==> config.mk <==
export PLATFORM = ihp-sg13g2
export DESIGN_NAME = btn_condition
export DESIGN_NICKNAME = d
export VERILOG_FILES = /design/src/rtl/btn_pkg.sv /design/src/rtl/btn_debounce.sv /design/src/rtl/btn_condition.sv
export SDC_FILE = /design/constraint.sdc
export NUM_CORES = 1
export LEC_CHECK = 0
export BUFFER_PORTS_ARGS = -buffer_cell sg13g2_buf_2
export CAP_MARGIN = 10
export CORE_ASPECT_RATIO = 1.2
export CORE_UTILIZATION = 35
export CTS_BUF_LIST = sg13g2_buf_16
export DETAILED_ROUTE_END_ITERATION = 8
export HOLD_SLACK_MARGIN = 0.03
export MAX_ROUTING_LAYER = Metal4
export PLACE_DENSITY = 0.52
export SETUP_SLACK_MARGIN = 0.4
export SYNTH_ARGS = -nofsm -noshare
export SYNTH_HDL_FRONTEND = slang
export SYNTH_SLANG_ARGS = --single-unit
==> constraint.sdc <==
create_clock -name clk_65M -period 1.6 [get_ports clk_65M]
set_clock_uncertainty 0.1 [all_clocks]
set_input_delay 0.4 -clock clk_65M [delete_from_list [all_inputs] [get_ports clk_65M]]
set_output_delay 0.4 -clock clk_65M [all_outputs]
set_load 0.1 [all_outputs]
==> src/rtl/btn_pkg.sv <==
// Shared constants and types for the push-button conditioning stage.
package btn_pkg;

   localparam int unsigned NUM_BTN   = 6;

   localparam int unsigned BTN_LEFT  = 0;
   localparam int unsigned BTN_RIGHT = 1;
   localparam int unsigned BTN_UP    = 2;
   localparam int unsigned BTN_DOWN  = 3;
   localparam int unsigned BTN_FIRE  = 4;
   localparam int unsigned BTN_START = 5;

   typedef enum logic [1:0] {
      IDLE   = 2'd0,
      HOLD   = 2'd1,
      REPEAT = 2'd2
   } rpt_state_t;

endpackage

==> src/rtl/btn_debounce.sv <==
// One button: two-flop synchroniser, tick-based debounce, rising-edge press
// pulse and the auto-repeat state machine.
module btn_debounce
   import btn_pkg::*;
#(
   parameter int unsigned DB_TICKS  = 10,
   parameter int unsigned RPT_DELAY = 300,
   parameter int unsigned RPT_RATE  = 50,
   parameter bit          RPT_EN    = 1'b1
) (
   input  logic clk,
   input  logic rst_n,
   input  logic btn_raw,
   input  logic tick,
   output logic level,
   output logic press,
   output logic level_c,
   output logic rpt_c
);

   localparam int unsigned DB_W    = $clog2(DB_TICKS + 1);
   localparam int unsigned RPT_MAX = (RPT_DELAY > RPT_RATE) ? RPT_DELAY : RPT_RATE;
   localparam int unsigned RPT_W   = $clog2(RPT_MAX + 1);

   logic [1:0]      sync_q;
   logic            sync;
   logic [DB_W-1:0] db_cnt, db_cnt_d;
   logic            level_d;
   logic            rise;
   rpt_state_t      state, state_d;
   logic [RPT_W-1:0] rpt_cnt, rpt_cnt_d;

   assign sync = sync_q[1];
   assign rise = level & ~level_d;

   // Accept the synchronised value on the DB_TICKS-th consecutive tick it differs.
   always_comb begin
      db_cnt_d = db_cnt;
      level_c  = level;
      if (sync == level) begin
         db_cnt_d = '0;
      end else if (tick) begin
         if (db_cnt >= DB_W'(DB_TICKS - 1)) begin
            level_c  = sync;
            db_cnt_d = '0;
         end else begin
            db_cnt_d = db_cnt + DB_W'(1);
         end
      end
   end

   // Repeat FSM; a falling level wins over a repeat due in the same cycle.
   always_comb begin
      state_d   = state;
      rpt_cnt_d = rpt_cnt;
      rpt_c     = rise;
      if (RPT_EN) begin
         case (state)
            IDLE: begin
               if (rise) begin
                  state_d   = HOLD;
                  rpt_cnt_d = '0;
               end
            end
            HOLD: begin
               if (!level) begin
                  state_d = IDLE;
               end else if (rpt_cnt >= RPT_W'(RPT_DELAY)) begin
                  rpt_c     = 1'b1;
                  rpt_cnt_d = '0;
                  state_d   = REPEAT;
               end else if (tick) begin
                  rpt_cnt_d = rpt_cnt + RPT_W'(1);
               end
            end
            REPEAT: begin
               if (!level) begin
                  state_d = IDLE;
               end else if (rpt_cnt >= RPT_W'(RPT_RATE)) begin
                  rpt_c     = 1'b1;
                  rpt_cnt_d = '0;
               end else if (tick) begin
                  rpt_cnt_d = rpt_cnt + RPT_W'(1);
               end
            end
            default: state_d = IDLE;
         endcase
      end
   end

   always_ff @(posedge clk or negedge rst_n) begin
      if (!rst_n) begin
         sync_q  <= '0;
         db_cnt  <= '0;
         level   <= 1'b0;
         level_d <= 1'b0;
         press   <= 1'b0;
         state   <= IDLE;
         rpt_cnt <= '0;
      end else begin
         sync_q  <= {sync_q[0], btn_raw};
         db_cnt  <= db_cnt_d;
         level   <= level_c;
         level_d <= level;
         press   <= rise;
         state   <= state_d;
         rpt_cnt <= rpt_cnt_d;
      end
   end

endmodule

==> src/rtl/btn_condition.sv <==
// Board push-button conditioning: shared tick prescaler, six debounce lanes
// and opposing-direction repeat suppression.
module btn_condition
   import btn_pkg::*;
#(
   parameter int unsigned         TICK_DIV    = 65000,
   parameter int unsigned         DB_TICKS    = 10,
   parameter int unsigned         RPT_DELAY   = 300,
   parameter int unsigned         RPT_RATE    = 50,
   parameter logic [NUM_BTN-1:0]  REPEAT_MASK = 6'b001111
) (
   input  logic               clk_65M,
   input  logic               clear_n,
   input  logic [NUM_BTN-1:0] btn_in,
   output logic [NUM_BTN-1:0] btn_level,
   output logic [NUM_BTN-1:0] btn_press,
   output logic [NUM_BTN-1:0] btn_rpt,
   output logic               tick
);

   localparam int unsigned PRE_W = $clog2(TICK_DIV + 1);

   logic [PRE_W-1:0]   pre_cnt, pre_cnt_d;
   logic [NUM_BTN-1:0] level_c;
   logic [NUM_BTN-1:0] rpt_c;
   logic [NUM_BTN-1:0] rpt_allow;

   always_comb begin
      pre_cnt_d = pre_cnt + PRE_W'(1);
      if (pre_cnt >= PRE_W'(TICK_DIV - 1)) pre_cnt_d = '0;
   end

   // tick is registered so it is high exactly while the count sits at TICK_DIV-1.
   always_ff @(posedge clk_65M or negedge clear_n) begin
      if (!clear_n) begin
         pre_cnt <= '0;
         tick    <= 1'b0;
      end else begin
         pre_cnt <= pre_cnt_d;
         tick    <= (pre_cnt_d == PRE_W'(TICK_DIV - 1));
      end
   end

   for (genvar i = 0; i < NUM_BTN; i++) begin : g_btn
      btn_debounce #(
         .DB_TICKS  (DB_TICKS),
         .RPT_DELAY (RPT_DELAY),
         .RPT_RATE  (RPT_RATE),
         .RPT_EN    (REPEAT_MASK[i])
      ) u_db (
         .clk     (clk_65M),
         .rst_n   (clear_n),
         .btn_raw (btn_in[i]),
         .tick    (tick),
         .level   (btn_level[i]),
         .press   (btn_press[i]),
         .level_c (level_c[i]),
         .rpt_c   (rpt_c[i])
      );
   end

   // Judged on next-cycle levels so the gate lines up with the registered pulse.
   always_comb begin
      rpt_allow = '1;
      if (level_c[BTN_LEFT] && level_c[BTN_RIGHT]) begin
         rpt_allow[BTN_LEFT]  = 1'b0;
         rpt_allow[BTN_RIGHT] = 1'b0;
      end
      if (level_c[BTN_UP] && level_c[BTN_DOWN]) begin
         rpt_allow[BTN_UP]   = 1'b0;
         rpt_allow[BTN_DOWN] = 1'b0;
      end
   end

   always_ff @(posedge clk_65M or negedge clear_n) begin
      if (!clear_n) btn_rpt <= '0;
      else          btn_rpt <= rpt_c & rpt_allow;
   end

endmodule
==> ihp-sg13g2_excerpts/config.mk <==
# Excerpt of ihp-sg13g2/config.mk
# The design's config.mk overrides what is set with ?=.
export DONT_USE_CELLS += \
sg13g2_lgcp_1 \
sg13g2_sighold \
sg13g2_slgcp_1 \
sg13g2_dfrbp_2
export CORE_MARGIN ?= 17.5
export PLACE_DENSITY ?= 0.65
export MIN_ROUTING_LAYER    ?= Metal2
export MAX_ROUTING_LAYER    ?= Metal5
==> ihp-sg13g2_excerpts/tech.lef <==
# Excerpt of ihp-sg13g2/lef/sg13g2_tech.lef
LAYER Metal1
  TYPE ROUTING ;
  DIRECTION HORIZONTAL ;
  PITCH 0.42 ;
  WIDTH 0.16 ;
END Metal1
LAYER Metal2
  TYPE ROUTING ;
  DIRECTION VERTICAL ;
  PITCH 0.48 ;
  WIDTH 0.20 ;
END Metal2
LAYER Metal3
  TYPE ROUTING ;
  DIRECTION HORIZONTAL ;
  PITCH 0.42 ;
  WIDTH 0.20 ;
END Metal3
LAYER Metal4
  TYPE ROUTING ;
  DIRECTION VERTICAL ;
  PITCH 0.48 ;
  WIDTH 0.20 ;
END Metal4
LAYER Metal5
  TYPE ROUTING ;
  DIRECTION HORIZONTAL ;
  PITCH 0.42 ;
  WIDTH 0.20 ;
END Metal5
# Excerpt of ihp-sg13g2/lef/sg13g2_stdcell.lef
SITE CoreSite
  CLASS CORE ;
  SIZE 0.48 BY 3.78 ;
END CoreSite
==> ihp-sg13g2_excerpts/setRC.tcl <==
# Excerpt of ihp-sg13g2/setRC.tcl
# Resistance in kohm and capacitance in pF, per um of wire. Final timing uses extracted values instead.
set_layer_rc -layer Metal2 -resistance 2.53519E-03 -capacitance 1.69121E-04
set_layer_rc -layer Metal3 -resistance 1.54329E-03 -capacitance 1.82832E-04
set_layer_rc -layer Metal4 -resistance 6.31424E-04 -capacitance 1.66454E-04
set_layer_rc -layer Metal5 -resistance 6.84051E-04 -capacitance 8.57431E-05
set_wire_rc -signal -resistance 2.07259E-03 -capacitance 1.73072E-04
set_wire_rc -clock -resistance 2.48603E-03 -capacitance 1.44812E-04
==> ihp-sg13g2_excerpts/cells.lib <==
/* An excerpt, not the whole library; the values are those that the flow read. It holds, for a
   selection of cell families, the type with the most instances after synthesis (run 1). Some cells
   of the worst setup path after layout (run 1) are included. Some of that path's arcs have their
   delay table, in full. The other tables are samples, cut to their first index points. Other cells,
   attributes and tables are omitted. */
/* ihp-sg13g2/lib/sg13g2_stdcell_typ_1p20V_25C.lib */
library (sg13g2_stdcell_typ_1p20V_25C) {
  delay_model : table_lookup;
  capacitive_load_unit (1,pf);
  leakage_power_unit : "1pW";
  time_unit : "1ns";
  voltage_unit : "1V";
  nom_temperature : 25;
  nom_voltage : 1.2;
  operating_conditions (sg13g2_stdcell_typ_1p20V_25C) {
    process : 1;
    temperature : 25;
    voltage : 1.2;
  }
  power_lut_template (POWER_7x7ds1) {
    variable_1 : input_transition_time;
    variable_2 : total_output_net_capacitance;
  }
  lu_table_template (TIMING_DELAY_7x7ds1) {
    variable_1 : input_net_transition;
    variable_2 : total_output_net_capacitance;
  }
  power_lut_template (passive_POWER_7x1ds1) {
    variable_1 : input_transition_time;
  }
  cell (sg13g2_buf_1) {
    area : 7.2576;
    pin (X) {
      direction : "output";
      function : "A";
      max_capacitance : 0.3;
      timing () {
        related_pin : "A";
        timing_sense : positive_unate;
        timing_type : combinational;
        cell_rise (TIMING_DELAY_7x7ds1) {
          index_1 ("0.0186, 0.0966, 0.174, 0.3294, 0.6408, 1.263, 2.5074");
          index_2 ("0.001, 0.0234, 0.039, 0.0648, 0.108, 0.18, 0.3");
          values ( \
            "0.0497009, 0.115315, 0.158891, 0.230819, 0.350969, 0.551218, 0.884669", \
            "0.0829743, 0.149228, 0.192875, 0.26469, 0.385024, 0.585176, 0.91895", \
            "0.103788, 0.170779, 0.214343, 0.286279, 0.406452, 0.606907, 0.940268", \
            "0.132908, 0.202704, 0.246186, 0.317797, 0.437829, 0.63809, 0.971759", \
            "0.172056, 0.249008, 0.292117, 0.363637, 0.483223, 0.683356, 1.01661", \
            "0.224761, 0.315172, 0.358203, 0.429152, 0.5489, 0.747993, 1.08054", \
            "0.295565, 0.406667, 0.45348, 0.525325, 0.64542, 0.845755, 1.1786" \
          );
        }
      }
    }
    pin (A) {
      direction : "input";
      capacitance : 0.00226339;
    }
  }
  cell (sg13g2_dfrbpq_1) {
    area : 48.9888;
    cell_leakage_power : 510.516;
    pin (Q) {
      direction : "output";
      function : "IQ";
      max_capacitance : 0.3;
    }
    pin (CLK) {
      direction : "input";
      capacitance : 0.00276968;
      internal_power () {
        rise_power (passive_POWER_7x1ds1) {
          index_1 ("0.0186, 0.0966");
          values ( \
            "0.0110468, 0.0106605" \
          );
        }
      }
    }
    pin (D) {
      direction : "input";
      capacitance : 0.00141962;
    }
    pin (RESET_B) {
      direction : "input";
      capacitance : 0.00508666;
    }
    ff (IQ,IQN) {
      clear : "RESET_B'";
      clocked_on : "CLK";
      next_state : "D";
    }
  }
  cell (sg13g2_nand2_1) {
    area : 7.2576;
    cell_leakage_power : 81.2456;
    pin (Y) {
      direction : "output";
      function : "!(A*B)";
      max_capacitance : 0.3;
    }
    pin (A) {
      direction : "input";
      capacitance : 0.00288593;
    }
    pin (B) {
      direction : "input";
      capacitance : 0.00297812;
    }
  }
  cell (sg13g2_nor2_1) {
    area : 7.2576;
    cell_leakage_power : 82.9235;
    pin (Y) {
      direction : "output";
      function : "!(A+B)";
      max_capacitance : 0.3;
    }
    pin (A) {
      direction : "input";
      capacitance : 0.00304068;
    }
    pin (B) {
      direction : "input";
      capacitance : 0.00291906;
    }
  }
  cell (sg13g2_nor4_2) {
    area : 21.7728;
    pin (Y) {
      direction : "output";
      function : "!(A+B+C+D)";
      max_capacitance : 0.6;
      timing () {
        related_pin : "D";
        timing_sense : negative_unate;
        timing_type : combinational;
        cell_rise (TIMING_DELAY_7x7ds1) {
          index_1 ("0.0186, 0.0966, 0.174, 0.3294, 0.6408, 1.263, 2.5074");
          index_2 ("0.001, 0.0468, 0.078, 0.1296, 0.216, 0.36, 0.6");
          values ( \
            "0.0622659, 0.339914, 0.524625, 0.829638, 1.33947, 2.18925, 3.60652", \
            "0.0865372, 0.365531, 0.550956, 0.856861, 1.36738, 2.21835, 3.6346", \
            "0.10441, 0.392836, 0.578081, 0.88404, 1.39485, 2.24543, 3.66182", \
            "0.129409, 0.45039, 0.636735, 0.941819, 1.453, 2.30386, 3.72115", \
            "0.166101, 0.55329, 0.753328, 1.06395, 1.57442, 2.42375, 3.84058", \
            "0.220015, 0.705173, 0.942359, 1.28658, 1.81679, 2.66525, 4.07752", \
            "0.301002, 0.919793, 1.21571, 1.63282, 2.23821, 3.14494, 4.57077" \
          );
        }
      }
    }
    pin (A) {
      direction : "input";
      capacitance : 0.00575888;
    }
    pin (B) {
      direction : "input";
      capacitance : 0.00571716;
    }
    pin (C) {
      direction : "input";
      capacitance : 0.00567206;
    }
    pin (D) {
      direction : "input";
      capacitance : 0.00553397;
    }
  }
  cell (sg13g2_xnor2_1) {
    area : 14.5152;
    cell_leakage_power : 194.767;
    pin (Y) {
      direction : "output";
      function : "!(A^B)";
      max_capacitance : 0.3;
      internal_power () {
        related_pin : "B";
        rise_power (POWER_7x7ds1) {
          index_1 ("0.0186, 0.0966");
          index_2 ("0.001, 0.0234");
          values ( \
            "0.00795466, 0.0079216", \
            "0.00761747, 0.00777512" \
          );
        }
      }
    }
    pin (A) {
      direction : "input";
      capacitance : 0.00562179;
    }
    pin (B) {
      direction : "input";
      capacitance : 0.00508831;
    }
  }
}
# Cells and area after synthesis (run 1), for the excerpt's cell types
# synth_cells_by_type
cell,count,total_area_um2
dfrbpq_1,119,5829.7
nor2_1,79,573.4
xnor2_1,51,740.3
nand2_1,41,297.6
buf_1,24,174.2
nor4_2,1,21.8
other types (26),286,2765.0
total,601,10401.8

# Worst setup path after layout (run 1), arc by arc
# With extracted wires. A load is pins plus wire; the timer also models wire resistance, so a delay can differ from the table's value at that load.
# layout_launch
kind,register to register
launch_clk_at_ns,0.2803
# layout_path_arcs
cell,arc,edges,input_wire_delay_ns,input_transition_ns,output_load_pF,cell_delay_ns,t_out_ns
dfrbpq_1,CLK -> Q,rise -> rise,0.0000,0.0187,0.0276,0.2331,0.5134
nand2_1,A -> Y,rise -> fall,0.0005,0.1179,0.0213,0.1641,0.6780
nor4_2,D -> Y,fall -> rise,0.0002,0.1457,0.0144,0.1808,0.8590
buf_1,A -> X,rise -> rise,0.0002,0.1850,0.0068,0.1232,0.9824
a21oi_2,A2 -> Y,rise -> fall,0.0001,0.0421,0.0065,0.0612,1.0436
nor3_2,A -> Y,fall -> rise,0.0000,0.0432,0.0069,0.1043,1.1479
and4_1,C -> X,rise -> rise,0.0001,0.0842,0.0017,0.1622,1.3102
# layout_path_end
t_arrival_ns,1.3102
required_ns,1.6643
slack_ns,0.3541

==> out/results.txt, run 1 <==
Dominant cells by area after synthesis: dfrbpq_1 (56%), xnor2_1 (7.1%), nor2_1 (5.5%), nor3_1 (3.8%), a21oi_1 (3.1%)
Gpl congestion: 0.560
Well tap count: 0
Worst vdd ir: 7.00 mV
CP max-delay cell: dfrbpq_1
Syn_nets: 609
Crit-path max cell delay: 230 ps
Place WS: 266 ps
Core area: 29100 sq um
Main combinational cell family by area after synthesis: simple AND/OR/NAND/NOR gates
Tcrit/Tclk final: 0.779
CTS Sinks: 119
Worst setup EP type: flop
Pre-Repair DR Iteration Count: 4
CTS max path bufs: 3
Layout Nets: 736
Flops & latches, synth: 119
CTS tree: built
Status: complete, but fails checks
Max-fanout violation count: 1
Post-synth top area share: 0.560
Final Setup Violations: 0
Crit path required time: 1660 ps
Most frequent cells in the layout: dfrbpq_1 (98), nor2_1 (65), buf_16 (52), buf_1 (52), xnor2_1 (51)
Starting Density: 0.358
Setup_tns: 0 ps
Kind of critical path: flop to flop
Dpl hpwl: 11400 um
Yosys warnings: 1
Clock buffer count from CTS: 49
Seq/Total Area, Yosys: 0.560
Synthesized area: 10400 sq um
Routed WL: 17000 um
Die Y: 224 um
Fin crit period: 1250 ps
Max_cap viols: 0
Leakage: 1050 nW
Hold_buf cts: 0
I/O pins: 27
Syn Area/Cell: 17.3 sq um
# H-tree levels: 5
Cell family with most CP delay: simple AND/OR/NAND/NOR gates
CTS root buf: buf_16
Crit path launch type: flop
Reg clk slew, reported paths: 20 ps
Port bufs: 26
Vias post-DR: 4515
Compound-cell area share of the yosys netlist: 0.0731
Post-Syn Instances: 601
First-pass GRT wire length: 27100 um
GRT Overall Usage: 0.0730
Total inserted antenna cells: 0
Synth area leader: dfrbpq_1
Antenna violations before repair: 0
Skew-Pair Late Insertion Delay: 290 ps
Failing checks: fanout limit
DRT antenna net count: 0
Vias in the first global route: 4440
XOR/XNOR share of the synthesized area: 0.0767
Distinct cells, synth: 32
Die X: 192 um
Number of placement rows: 49
RSZ-0062 raised after global routing: yes
Worst EP arrival: 1310 ps
# fillers: 1657
Die ar.: 43100 sq um
Routed wire per std cell: 23.1 um
Simple-gate share of the synthesized area: 0.228
Max Slew Vio Count: 0
Synth-to-layout area growth: 34.3%
Multiplexer share of the synthesized area: 0.0157
Share of layout cells above drive strength 1: 0.239
Final setup margin: 354 ps
Largest net degree at the start of global routing: 17
Fmax: 803 MHz
# DRC: 0
1st-iter DRT viols: 202
Pwr dens: 714 nW/um^2
Area of the multi-input gates: 4310 sq um
CP cell instances: nand2_1, nor4_2, buf_1, a21oi_2, nor3_2, and4_1
Critical Path Fanout Max: 6
Register area: 5870 sq um
Overall Power: 0.00997 W
Worst-margin pin slew: 264 ps
Worst path buffer plus inverter count: 1
Worst hold-check path type: flop to flop
Relative slew slack: 0.895
Most common cell after layout, fill and taps aside: dfrbpq_1
Vias per cell: 6.13
Final Hold Fails: 0
Grt ovf: 0
[worst paths after layout]
path / start / endpoint / slack, ps / depth (start not counted)
max: pre_cnt[3] / tick / 350 / 6
min: g_btn[5].u_db.sync_q[0] / g_btn[5].u_db.sync_q[1] / 90 / 0
max reg2reg: pre_cnt[3] / tick / 350 / 6
min reg2reg: g_btn[5].u_db.sync_q[0] / g_btn[5].u_db.sync_q[1] / 90 / 0
max in group asynchronous: clear_n / g_btn[2].u_db.rpt_cnt[5] / 700 / 3
min in group asynchronous: clear_n / g_btn[2].u_db.level / 290 / 1
[routing by layer]
layer / part of all wire / vias to the layer above / GRT usage / wire length [um]
Metal3: 0.40 / 84 / 0.0782 / 6810
Metal2: 0.58 / 2048 / 0.140 / 9830
Metal1: - / 2383 / - / -
Metal4: 0.023 / 0 / 0 / 391
Metal5: 0 / - / - / 0
[cell families (layout without fill, tap and decap cells)]
kind of cell / count (synthesis) / after routing
flip-flops: 119 / 119
AO/OA/AOI/OAI: 79 / 79
buffers and inverters: 70 / 205
AND/OR/NAND/NOR: 269 / 269
XOR/XNOR: 55 / 55
multiplexers: 9 / 9
[power by group]
group / internal [W] / switching (W) / total, W
Combinational: 0.0000194 / 0.0000474 / 0.0000669
Clock: 0.00444 / 0.00142 / 0.00586
Sequential: 0.00403 / 0.00000417 / 0.00404
[flip-flops by register name, summed over array words and instances (netlist names)]
signal,flops
g_btn.u_db.level,6
g_btn.u_db.sync_q,12
btn_rpt,6
g_btn.u_db.press,4
pre_cnt,16
g_btn.u_db.db_cnt,24
g_btn.u_db.state,8
g_btn.u_db.level_d,6
tick,1
g_btn.u_db.rpt_cnt,36
[cell usage after synthesis (all sizes together)]
master and instances:
xor2 4, nor3 45, nand3b 1, buf 34, inv 36, nor2b 11, nor2 79, and3 9
or3 3, and4 3, or2 4, xnor2 51, nand2b 12, nor4 23, a221oi 1, dfrbpq 119
mux2 9, a21o 3, a21oi 40, o21ai 32, a22oi 3, and2 7, nand4 9, nand2 41
nand3 22
[metrics by stage]
stage	std cells	cell area, sq um	util	hold WS (ps)
floorplan	601	10500	-	83.6
global placement	629	10700	0.369	84.7
detailed placement	629	10700	0.369	84.2
CTS	702	13300	0.458	83.3
global route	736	14000	0.480	77.4
finish	736	14000	0.480	89.3
[area by class of cell]
class                   instances  share of cell area
clock buffers                  49               0.159
multi-input cells             412               0.308
flip-flops and latches        119               0.420
clock inverters                10             0.00390
repair buffers                110              0.0942
inverters                      36              0.0143
[what timing repair did]
| action | CTS | global route |
|---|---|---|
| resized for setup | 30 | 70 |
| setup buffers | 14 | 34 |
| hold endpoints to repair | 0 | 0 |
| endpoints found under the setup margin | 48 | 76 |
| pin swaps | 11 | 41 |
No activity file was read; power rests on OpenSTA's default activity.
==> run 2, diff against run 1 <==
==> constraint.sdc (replaced) <==
create_clock -name clk_65M -period 1.15 [get_ports clk_65M]
set_clock_uncertainty 0.1 [all_clocks]
set_input_delay 0.2875 -clock clk_65M [delete_from_list [all_inputs] [get_ports clk_65M]]
set_output_delay 0.2875 -clock clk_65M [all_outputs]
set_load 0.1 [all_outputs]
==> run 2 against run 1 <==
  * The flow finishes with violations (fanout limit, setup timing)
  * Register-to-register slack got worse by 400 ps
  * Hold slack barely moved
  * Sequential power rose by 39%
  * Via count rose by 11%
  * Wire length rose by 19%
  * Critical path depth rose by 1
  * Critical endpoint unchanged
  * Sequential share of layout area fell by 7.3 points
  * First-iteration DRC count rose by 30%
  * Worst setup slack got worse by 400 ps
  * Clock-buffer cell count did not move
  * Total power rose by 39%
  * Highest routed layer unchanged
  * Flip-flop and latch count did not move
==> out/results.txt, run 2 (same netlist as run 1, synthesis figures left out) <==
Worst hold-check path type: flop to flop (unchanged)
Kind of critical path: flop to flop (unchanged)
Worst Reg2Reg Path Length in Cells: 7 (was 6)
Worst hold stages: 0 (unchanged)
Vias in the first global route: 5162 (was 4440)
Synth-to-layout area growth: 64.1% (was 34.3%)
Die ar.: 43100 sq um (unchanged)
Layout Nets: 888 (was 736)
GRT Overall Usage: 0.0857 (was 0.0730)
CP max-delay cell: dfrbpq_2 (was dfrbpq_1)
First-pass GRT wire length: 32100 um (was 27100 um)
Vias per cell: 5.62 (was 6.13)
Tcrit/Tclk final: 1.04 (was 0.779)
RSZ-0062 raised after global routing: yes (unchanged)
Most frequent cells in the layout: buf_1 (132), buf_16 (76), dfrbpq_1 (65), dfrbpq_2 (54), xnor2_1 (51) (was dfrbpq_1 (98), nor2_1 (65), buf_16 (52), buf_1 (52), xnor2_1 (51))
# H-tree levels: 5 (unchanged)
Status: complete, but fails checks (unchanged)
Antenna violations before repair: 0 (unchanged)
Worst-margin pin slew: 214 ps (was 264 ps)
Pwr dens: 814 nW/um^2 (was 714 nW/um^2)
Routed wire per std cell: 22.8 um (was 23.1 um)
Final setup margin: -42.7 ps (was 354 ps)
Skew-Pair Late Insertion Delay: 290 ps (about the same)
Number of placement rows: 49 (unchanged)
Cell family with most CP delay: simple AND/OR/NAND/NOR gates (unchanged)
Critical path depth: 7 (was 6)
Starting Density: 0.358 (unchanged)
Clock buffer count from CTS: 49 (unchanged)
Worst path buffer plus inverter count: 2 (was 1)
Core area: 29100 sq um (unchanged)
Cell Area, Placed: 11500 sq um (was 10700 sq um)
Die X: 192 um (unchanged)
Max Slew Vio Count: 0 (unchanged)
Total inserted antenna cells: 0 (unchanged)
CP cell instances: nand3_1, buf_4, nor4_2, buf_2, a21oi_2, nor3_2, and4_1 (was nand2_1, nor4_2, buf_1, a21oi_2, nor3_2, and4_1)
Cell area after layout: 17100 sq um (was 14000 sq um)
Largest Register: g_btn.u_db.rpt_cnt (unchanged)
CTS max path bufs: 3 (unchanged)
Die Y: 224 um (unchanged)
Most common cell after layout, fill and taps aside: buf_1 (was dfrbpq_1)
# fillers: 1437 (was 1657)
Critical Path Fanout Max: 5 (was 6)
DRT antenna net count: 0 (unchanged)
Largest net degree at the start of global routing: 17 (unchanged)
Gpl congestion: 0.572 (was 0.560)
CTS root buf: buf_16 (unchanged)
Overall Power: 0.0139 W (was 0.00997 W)
Worst setup EP type: flop (unchanged)
Fin crit period: 1190 ps (was 1250 ps)
Crit-path max cell delay: 190 ps (was 230 ps)
1st-iter DRT viols: 262 (was 202)
Grt ovf: 0 (unchanged)
Register-to-register path setup slack: -40 ps (was 350 ps)
Top Registers: g_btn.u_db.rpt_cnt: 36 flops, g_btn.u_db.db_cnt: 24 flops, pre_cnt: 16 flops (unchanged)
Fmax: 838 MHz (was 803 MHz)
CTS Sinks: 119 (unchanged)
# DRC: 0 (unchanged)
Reg clk slew, reported paths: 20 ps (about the same)
Worst EP arrival: 1250 ps (was 1310 ps)
Crit path required time: 1210 ps (was 1660 ps)
Vias post-DR: 4992 (was 4515)
Relative slew slack: 0.915 (was 0.895)
Routed WL: 20300 um (was 17000 um)
Port bufs: 26 (unchanged)
Failing checks: fanout limit, setup timing (was fanout limit)
Layout Utilization: 0.587 (was 0.480)
Leakage: 936 nW (was 1050 nW)
CTS tree: built (unchanged)
Crit path launch type: flop (unchanged)
Max-fanout violation count: 1 (unchanged)
Final Hold Fails: 0 (unchanged)
Share of layout cells above drive strength 1: 0.412 (was 0.239)
I/O pins: 27 (unchanged)
Dpl hpwl: 12200 um (was 11400 um)
Max_cap viols: 0 (unchanged)
Max reg flops: 36 (unchanged)
Well tap count: 0 (unchanged)
Pre-Repair DR Iteration Count: 4 (unchanged)
Worst vdd ir: 9.34 mV (was 7.00 mV)
Final Setup Violations: 2 (was 0)
## run 2: cell count changes in the layout (fill, tap and decap cells not counted), moves of 26 or more
cell and delta:
buf_2 +26, dfrbpq_2 +33, dfrbpq_1 -33, buf_8 +30, buf_1 +80
## run 2: worst paths after layout
kind	startpoint	end
min in group asynchronous	clear_n	g_btn[1].u_db.level
max	pre_cnt[2]	tick
min	g_btn[4].u_db.sync_q[0]	g_btn[4].u_db.sync_q[1]
max reg2reg	pre_cnt[2]	tick
min reg2reg	g_btn[4].u_db.sync_q[0]	g_btn[4].u_db.sync_q[1]
max in group asynchronous	clear_n	g_btn[3].u_db.state[1]
## run 2: worst reg2reg max path, stage by stage (launching register included)
cell and delay (ps):
dfrbpq_2 190, nand3_1 100, buf_4 110, nor4_2 150, buf_2 120, a21oi_2 50
nor3_2 80, and4_1 160
## run 2: where the power goes
group	total (W)	switching, W	internal, W
logic	0.000119	0.0000706	0.0000481
clock network	0.00815	0.00196	0.00618
registers	0.00562	0.00000545	0.00562
total	0.0139	0.00204	0.0118
## run 2: final cells by class
class	instances	area (sq um)	area share
clock inverters	11	59.9	0.00351
flip-flops and latches	119	5930	0.347
inverters	36	227	0.0133
multi-input cells	412	4810	0.282
repair buffers	262	3820	0.224
clock buffers	49	2220	0.130
## run 2: per-layer routing
layer	vias up	wire (um)	track usage
Metal5	-	0	-
Metal2	2201	12500	0.166
Metal3	80	7460	0.0899
Metal4	0	343	0
Metal1	2711	-	-
## run 2: per-stage QoR
stage | instances | setup slack (ps) | setup TNS [ps] | hold WS (ps)
global route | 889 | -159 | -1780 | 90.6
CTS | 842 | -41.3 | -41.3 | 81.2
global placement | 697 | -60.3 | -137 | 84.1
finish | 889 | -42.7 | -56.1 | 89.6
floorplan | 601 | -58.1 | -1000 | 83.6
detailed placement | 698 | -84.4 | -469 | 84.5
## run 2: timing repair
action                                  in CTS  in global routing
endpoints found under the setup margin     121                118
gates resized for setup                    240                 80
pin swaps                                  115                 87
hold buffers                                 6                  0
endpoints found under the hold margin        6                  0
setup buffers                               78                 47
==> run 3, diff against run 2 <==
--- a/config.mk
+++ b/config.mk
@@ -13,7 +13,7 @@
 export DETAILED_ROUTE_END_ITERATION = 8
 export HOLD_SLACK_MARGIN = 0.03
 export MAX_ROUTING_LAYER = Metal4
-export PLACE_DENSITY = 0.52
+export PLACE_DENSITY = 0.56
 export SETUP_SLACK_MARGIN = 0.4
 export SYNTH_ARGS = -nofsm -noshare
 export SYNTH_HDL_FRONTEND = slang
==> run 3 against run 2 <==
  * The flow still finishes with violations (fanout limit, setup timing)
  * Sequential share of layout area is 0.41 points lower
  * Clock power hardly changed
  * Utilization up 0.68 points
  * Cell area is 1.2% higher
  * Clock-buffer cell count stayed put
  * Largest cell class unchanged
==> out/results.txt, run 3 (same netlist as run 1, synthesis figures left out) <==
Kind of critical path: flop to flop (unchanged)
Number of placement rows: 49 (unchanged)
Largest net degree at the start of global routing: 17 (unchanged)
# fillers: 1335 (was 1437)
Final setup margin: -81.3 ps (was -42.7 ps)
DP Cell Count: 688 (was 698)
Most common cell after layout, fill and taps aside: buf_1 (unchanged)
Routed wire per std cell: 24.7 um (was 22.8 um)
1st-iter DRT viols: 243 (was 262)
Crit path launch type: flop (unchanged)
Top Registers: g_btn.u_db.rpt_cnt: 36 flops, g_btn.u_db.db_cnt: 24 flops, pre_cnt: 16 flops (unchanged)
DRT Metal2 WL: 13000 um (was 12500 um)
Fin crit period: 1230 ps (was 1190 ps)
Worst hold stages: 0 (unchanged)
Fmax: 812 MHz (was 838 MHz)
Die ar.: 43100 sq um (unchanged)
Final Hold Fails: 0 (unchanged)
Cell Area, Placed: 11400 sq um (was 11500 sq um)
CTS root buf: buf_16 (unchanged)
Share of layout cells above drive strength 1: 0.423 (was 0.412)
Clock buffer count from CTS: 49 (unchanged)
Dpl hpwl: 11800 um (was 12200 um)
Leakage: 950 nW (was 936 nW)
Critical Path Fanout Max: 4 (was 5)
Final Setup Violations: 22 (was 2)
Crit path required time: 1230 ps (was 1210 ps)
Vias in the first global route: 5139 (was 5162)
Die Y: 224 um (unchanged)
Tcrit/Tclk final: 1.07 (was 1.04)
Worst EP arrival: 1310 ps (was 1250 ps)
Place WS: -113 ps (was -84.4 ps)
# H-tree levels: 5 (unchanged)
Skew-Pair Late Insertion Delay: 290 ps (about the same)
Max reg flops: 36 (unchanged)
DRT antenna net count: 0 (unchanged)
Relative slew slack: 0.894 (was 0.915)
Failing checks: fanout limit, setup timing (unchanged)
Metal3 routed WL: 7830 um (was 7460 um)
Core area: 29100 sq um (unchanged)
RSZ-0062 raised after global routing: yes (unchanged)
Total inserted antenna cells: 0 (unchanged)
Pre-Repair DR Iteration Count: 4 (unchanged)
Worst setup EP type: flop (unchanged)
Gpl congestion: 0.590 (was 0.572)
Layout Nets: 869 (was 888)
CTS tree: built (unchanged)
Max Slew Vio Count: 0 (unchanged)
Worst-margin pin slew: 266 ps (was 214 ps)
Non-filler cells in the finished layout: 869 (was 889)
Antenna violations before repair: 0 (unchanged)
# DRC: 0 (unchanged)
DR WL Metal4: 712 um (was 343 um)
Vias post-DR: 5155 (was 4992)
Largest Register: g_btn.u_db.rpt_cnt (unchanged)
Setup_tns: -886 ps (was -56.1 ps)
Pwr dens: 807 nW/um^2 (was 814 nW/um^2)
Die X: 192 um (unchanged)
Routed WL: 21500 um (was 20300 um)
Worst hold-check path type: flop to flop (unchanged)
Vias per cell: 5.93 (was 5.62)
Most frequent cells in the layout: buf_1 (108), buf_16 (85), dfrbpq_1 (66), dfrbpq_2 (53), xnor2_1 (51) (was buf_1 (132), buf_16 (76), dfrbpq_1 (65), dfrbpq_2 (54), xnor2_1 (51))
Worst Reg2Reg Path Length in Cells: 7 (unchanged)
Reg clk slew, reported paths: 20 ps (about the same)
Overall Power: 0.0139 W (about the same)
CTS max path bufs: 3 (unchanged)
Port bufs: 26 (unchanged)
Well tap count: 0 (unchanged)
Worst vdd ir: 12.4 mV (was 9.34 mV)
First-pass GRT wire length: 32600 um (was 32100 um)
Max-fanout violation count: 1 (unchanged)
Synth-to-layout area growth: 66.0% (was 64.1%)
Status: complete, but fails checks (unchanged)
Grt ovf: 0 (unchanged)
GRT Overall Usage: 0.0882 (was 0.0857)
Cell area after layout: 17300 sq um (was 17100 sq um)
CTS Sinks: 119 (unchanged)
I/O pins: 27 (unchanged)
Starting Density: 0.358 (unchanged)
Max_cap viols: 0 (unchanged)
==> run 3: changes by cell type in the layout (fill, tap and decap cells not counted), sizes merged <==
cell	delta
inv	-1
buf	-19
==> run 3: power breakdown <==
part           total (W)  internal (W)  switching, W
Clock            0.00818       0.00618       0.00200
Combinational   0.000125     0.0000498     0.0000752
Sequential       0.00562       0.00562    0.00000608
Total             0.0139        0.0118       0.00208
==> run 3: critical path: stages (launching register included) <==
cell      delay, ps
dfrbpq_2        180
nand4_1         190
buf_1           120
a221oi_1        150
buf_2           150
buf_2            90
nor4_2           40
and4_1           90
==> run 3: routing by layer <==
layer	part of all wire	global-route usage	vias to the layer above
Metal5	0	-	-
Metal1	-	-	2655
Metal2	0.60	0.174	2366
Metal3	0.36	0.0878	134
Metal4	0.033	0.00261	0
==> run 3: final timing paths <==
kind	from	end	slack, ps
min in group asynchronous	clear_n	g_btn[1].u_db.rpt_cnt[2]	150
hold / removal	g_btn[1].u_db.sync_q[0]	g_btn[1].u_db.sync_q[1]	90
setup reg to reg	pre_cnt[6]	tick	-80
hold reg to reg	g_btn[1].u_db.sync_q[0]	g_btn[1].u_db.sync_q[1]	90
setup / recovery	pre_cnt[6]	tick	-80
max in group asynchronous	clear_n	g_btn[1].u_db.level	500
==> run 3: layout make-up <==
class	instances	area (sq um)	area share
flip-flops and latches	119	5930	0.343
multi-input cells	412	4820	0.279
repair buffers	243	3990	0.231
clock buffers	49	2220	0.129
inverters	36	263	0.0152
clock inverters	10	54.4	0.00315
==> run 3: timing repair <==
| action | CTS | global route |
|---|---|---|
| gates cloned | 0 | 0 |
| setup buffers | 77 | 39 |
| setup endpoints to repair | 114 | 120 |
| hold endpoints to repair | 6 | 0 |
| hold buffers | 6 | 0 |
| gates resized for setup | 236 | 102 |
| pin swaps | 112 | 90 |
==> run 3: per-stage QoR <==
stage	util	hold slack, ps
2_1_floorplan	-	83.6
3_3_place_gp	0.392	87.1
3_5_place_dp	0.392	87.0
4_1_cts	0.556	80.6
5_1_grt	0.594	96.8
6_report	0.594	91.3
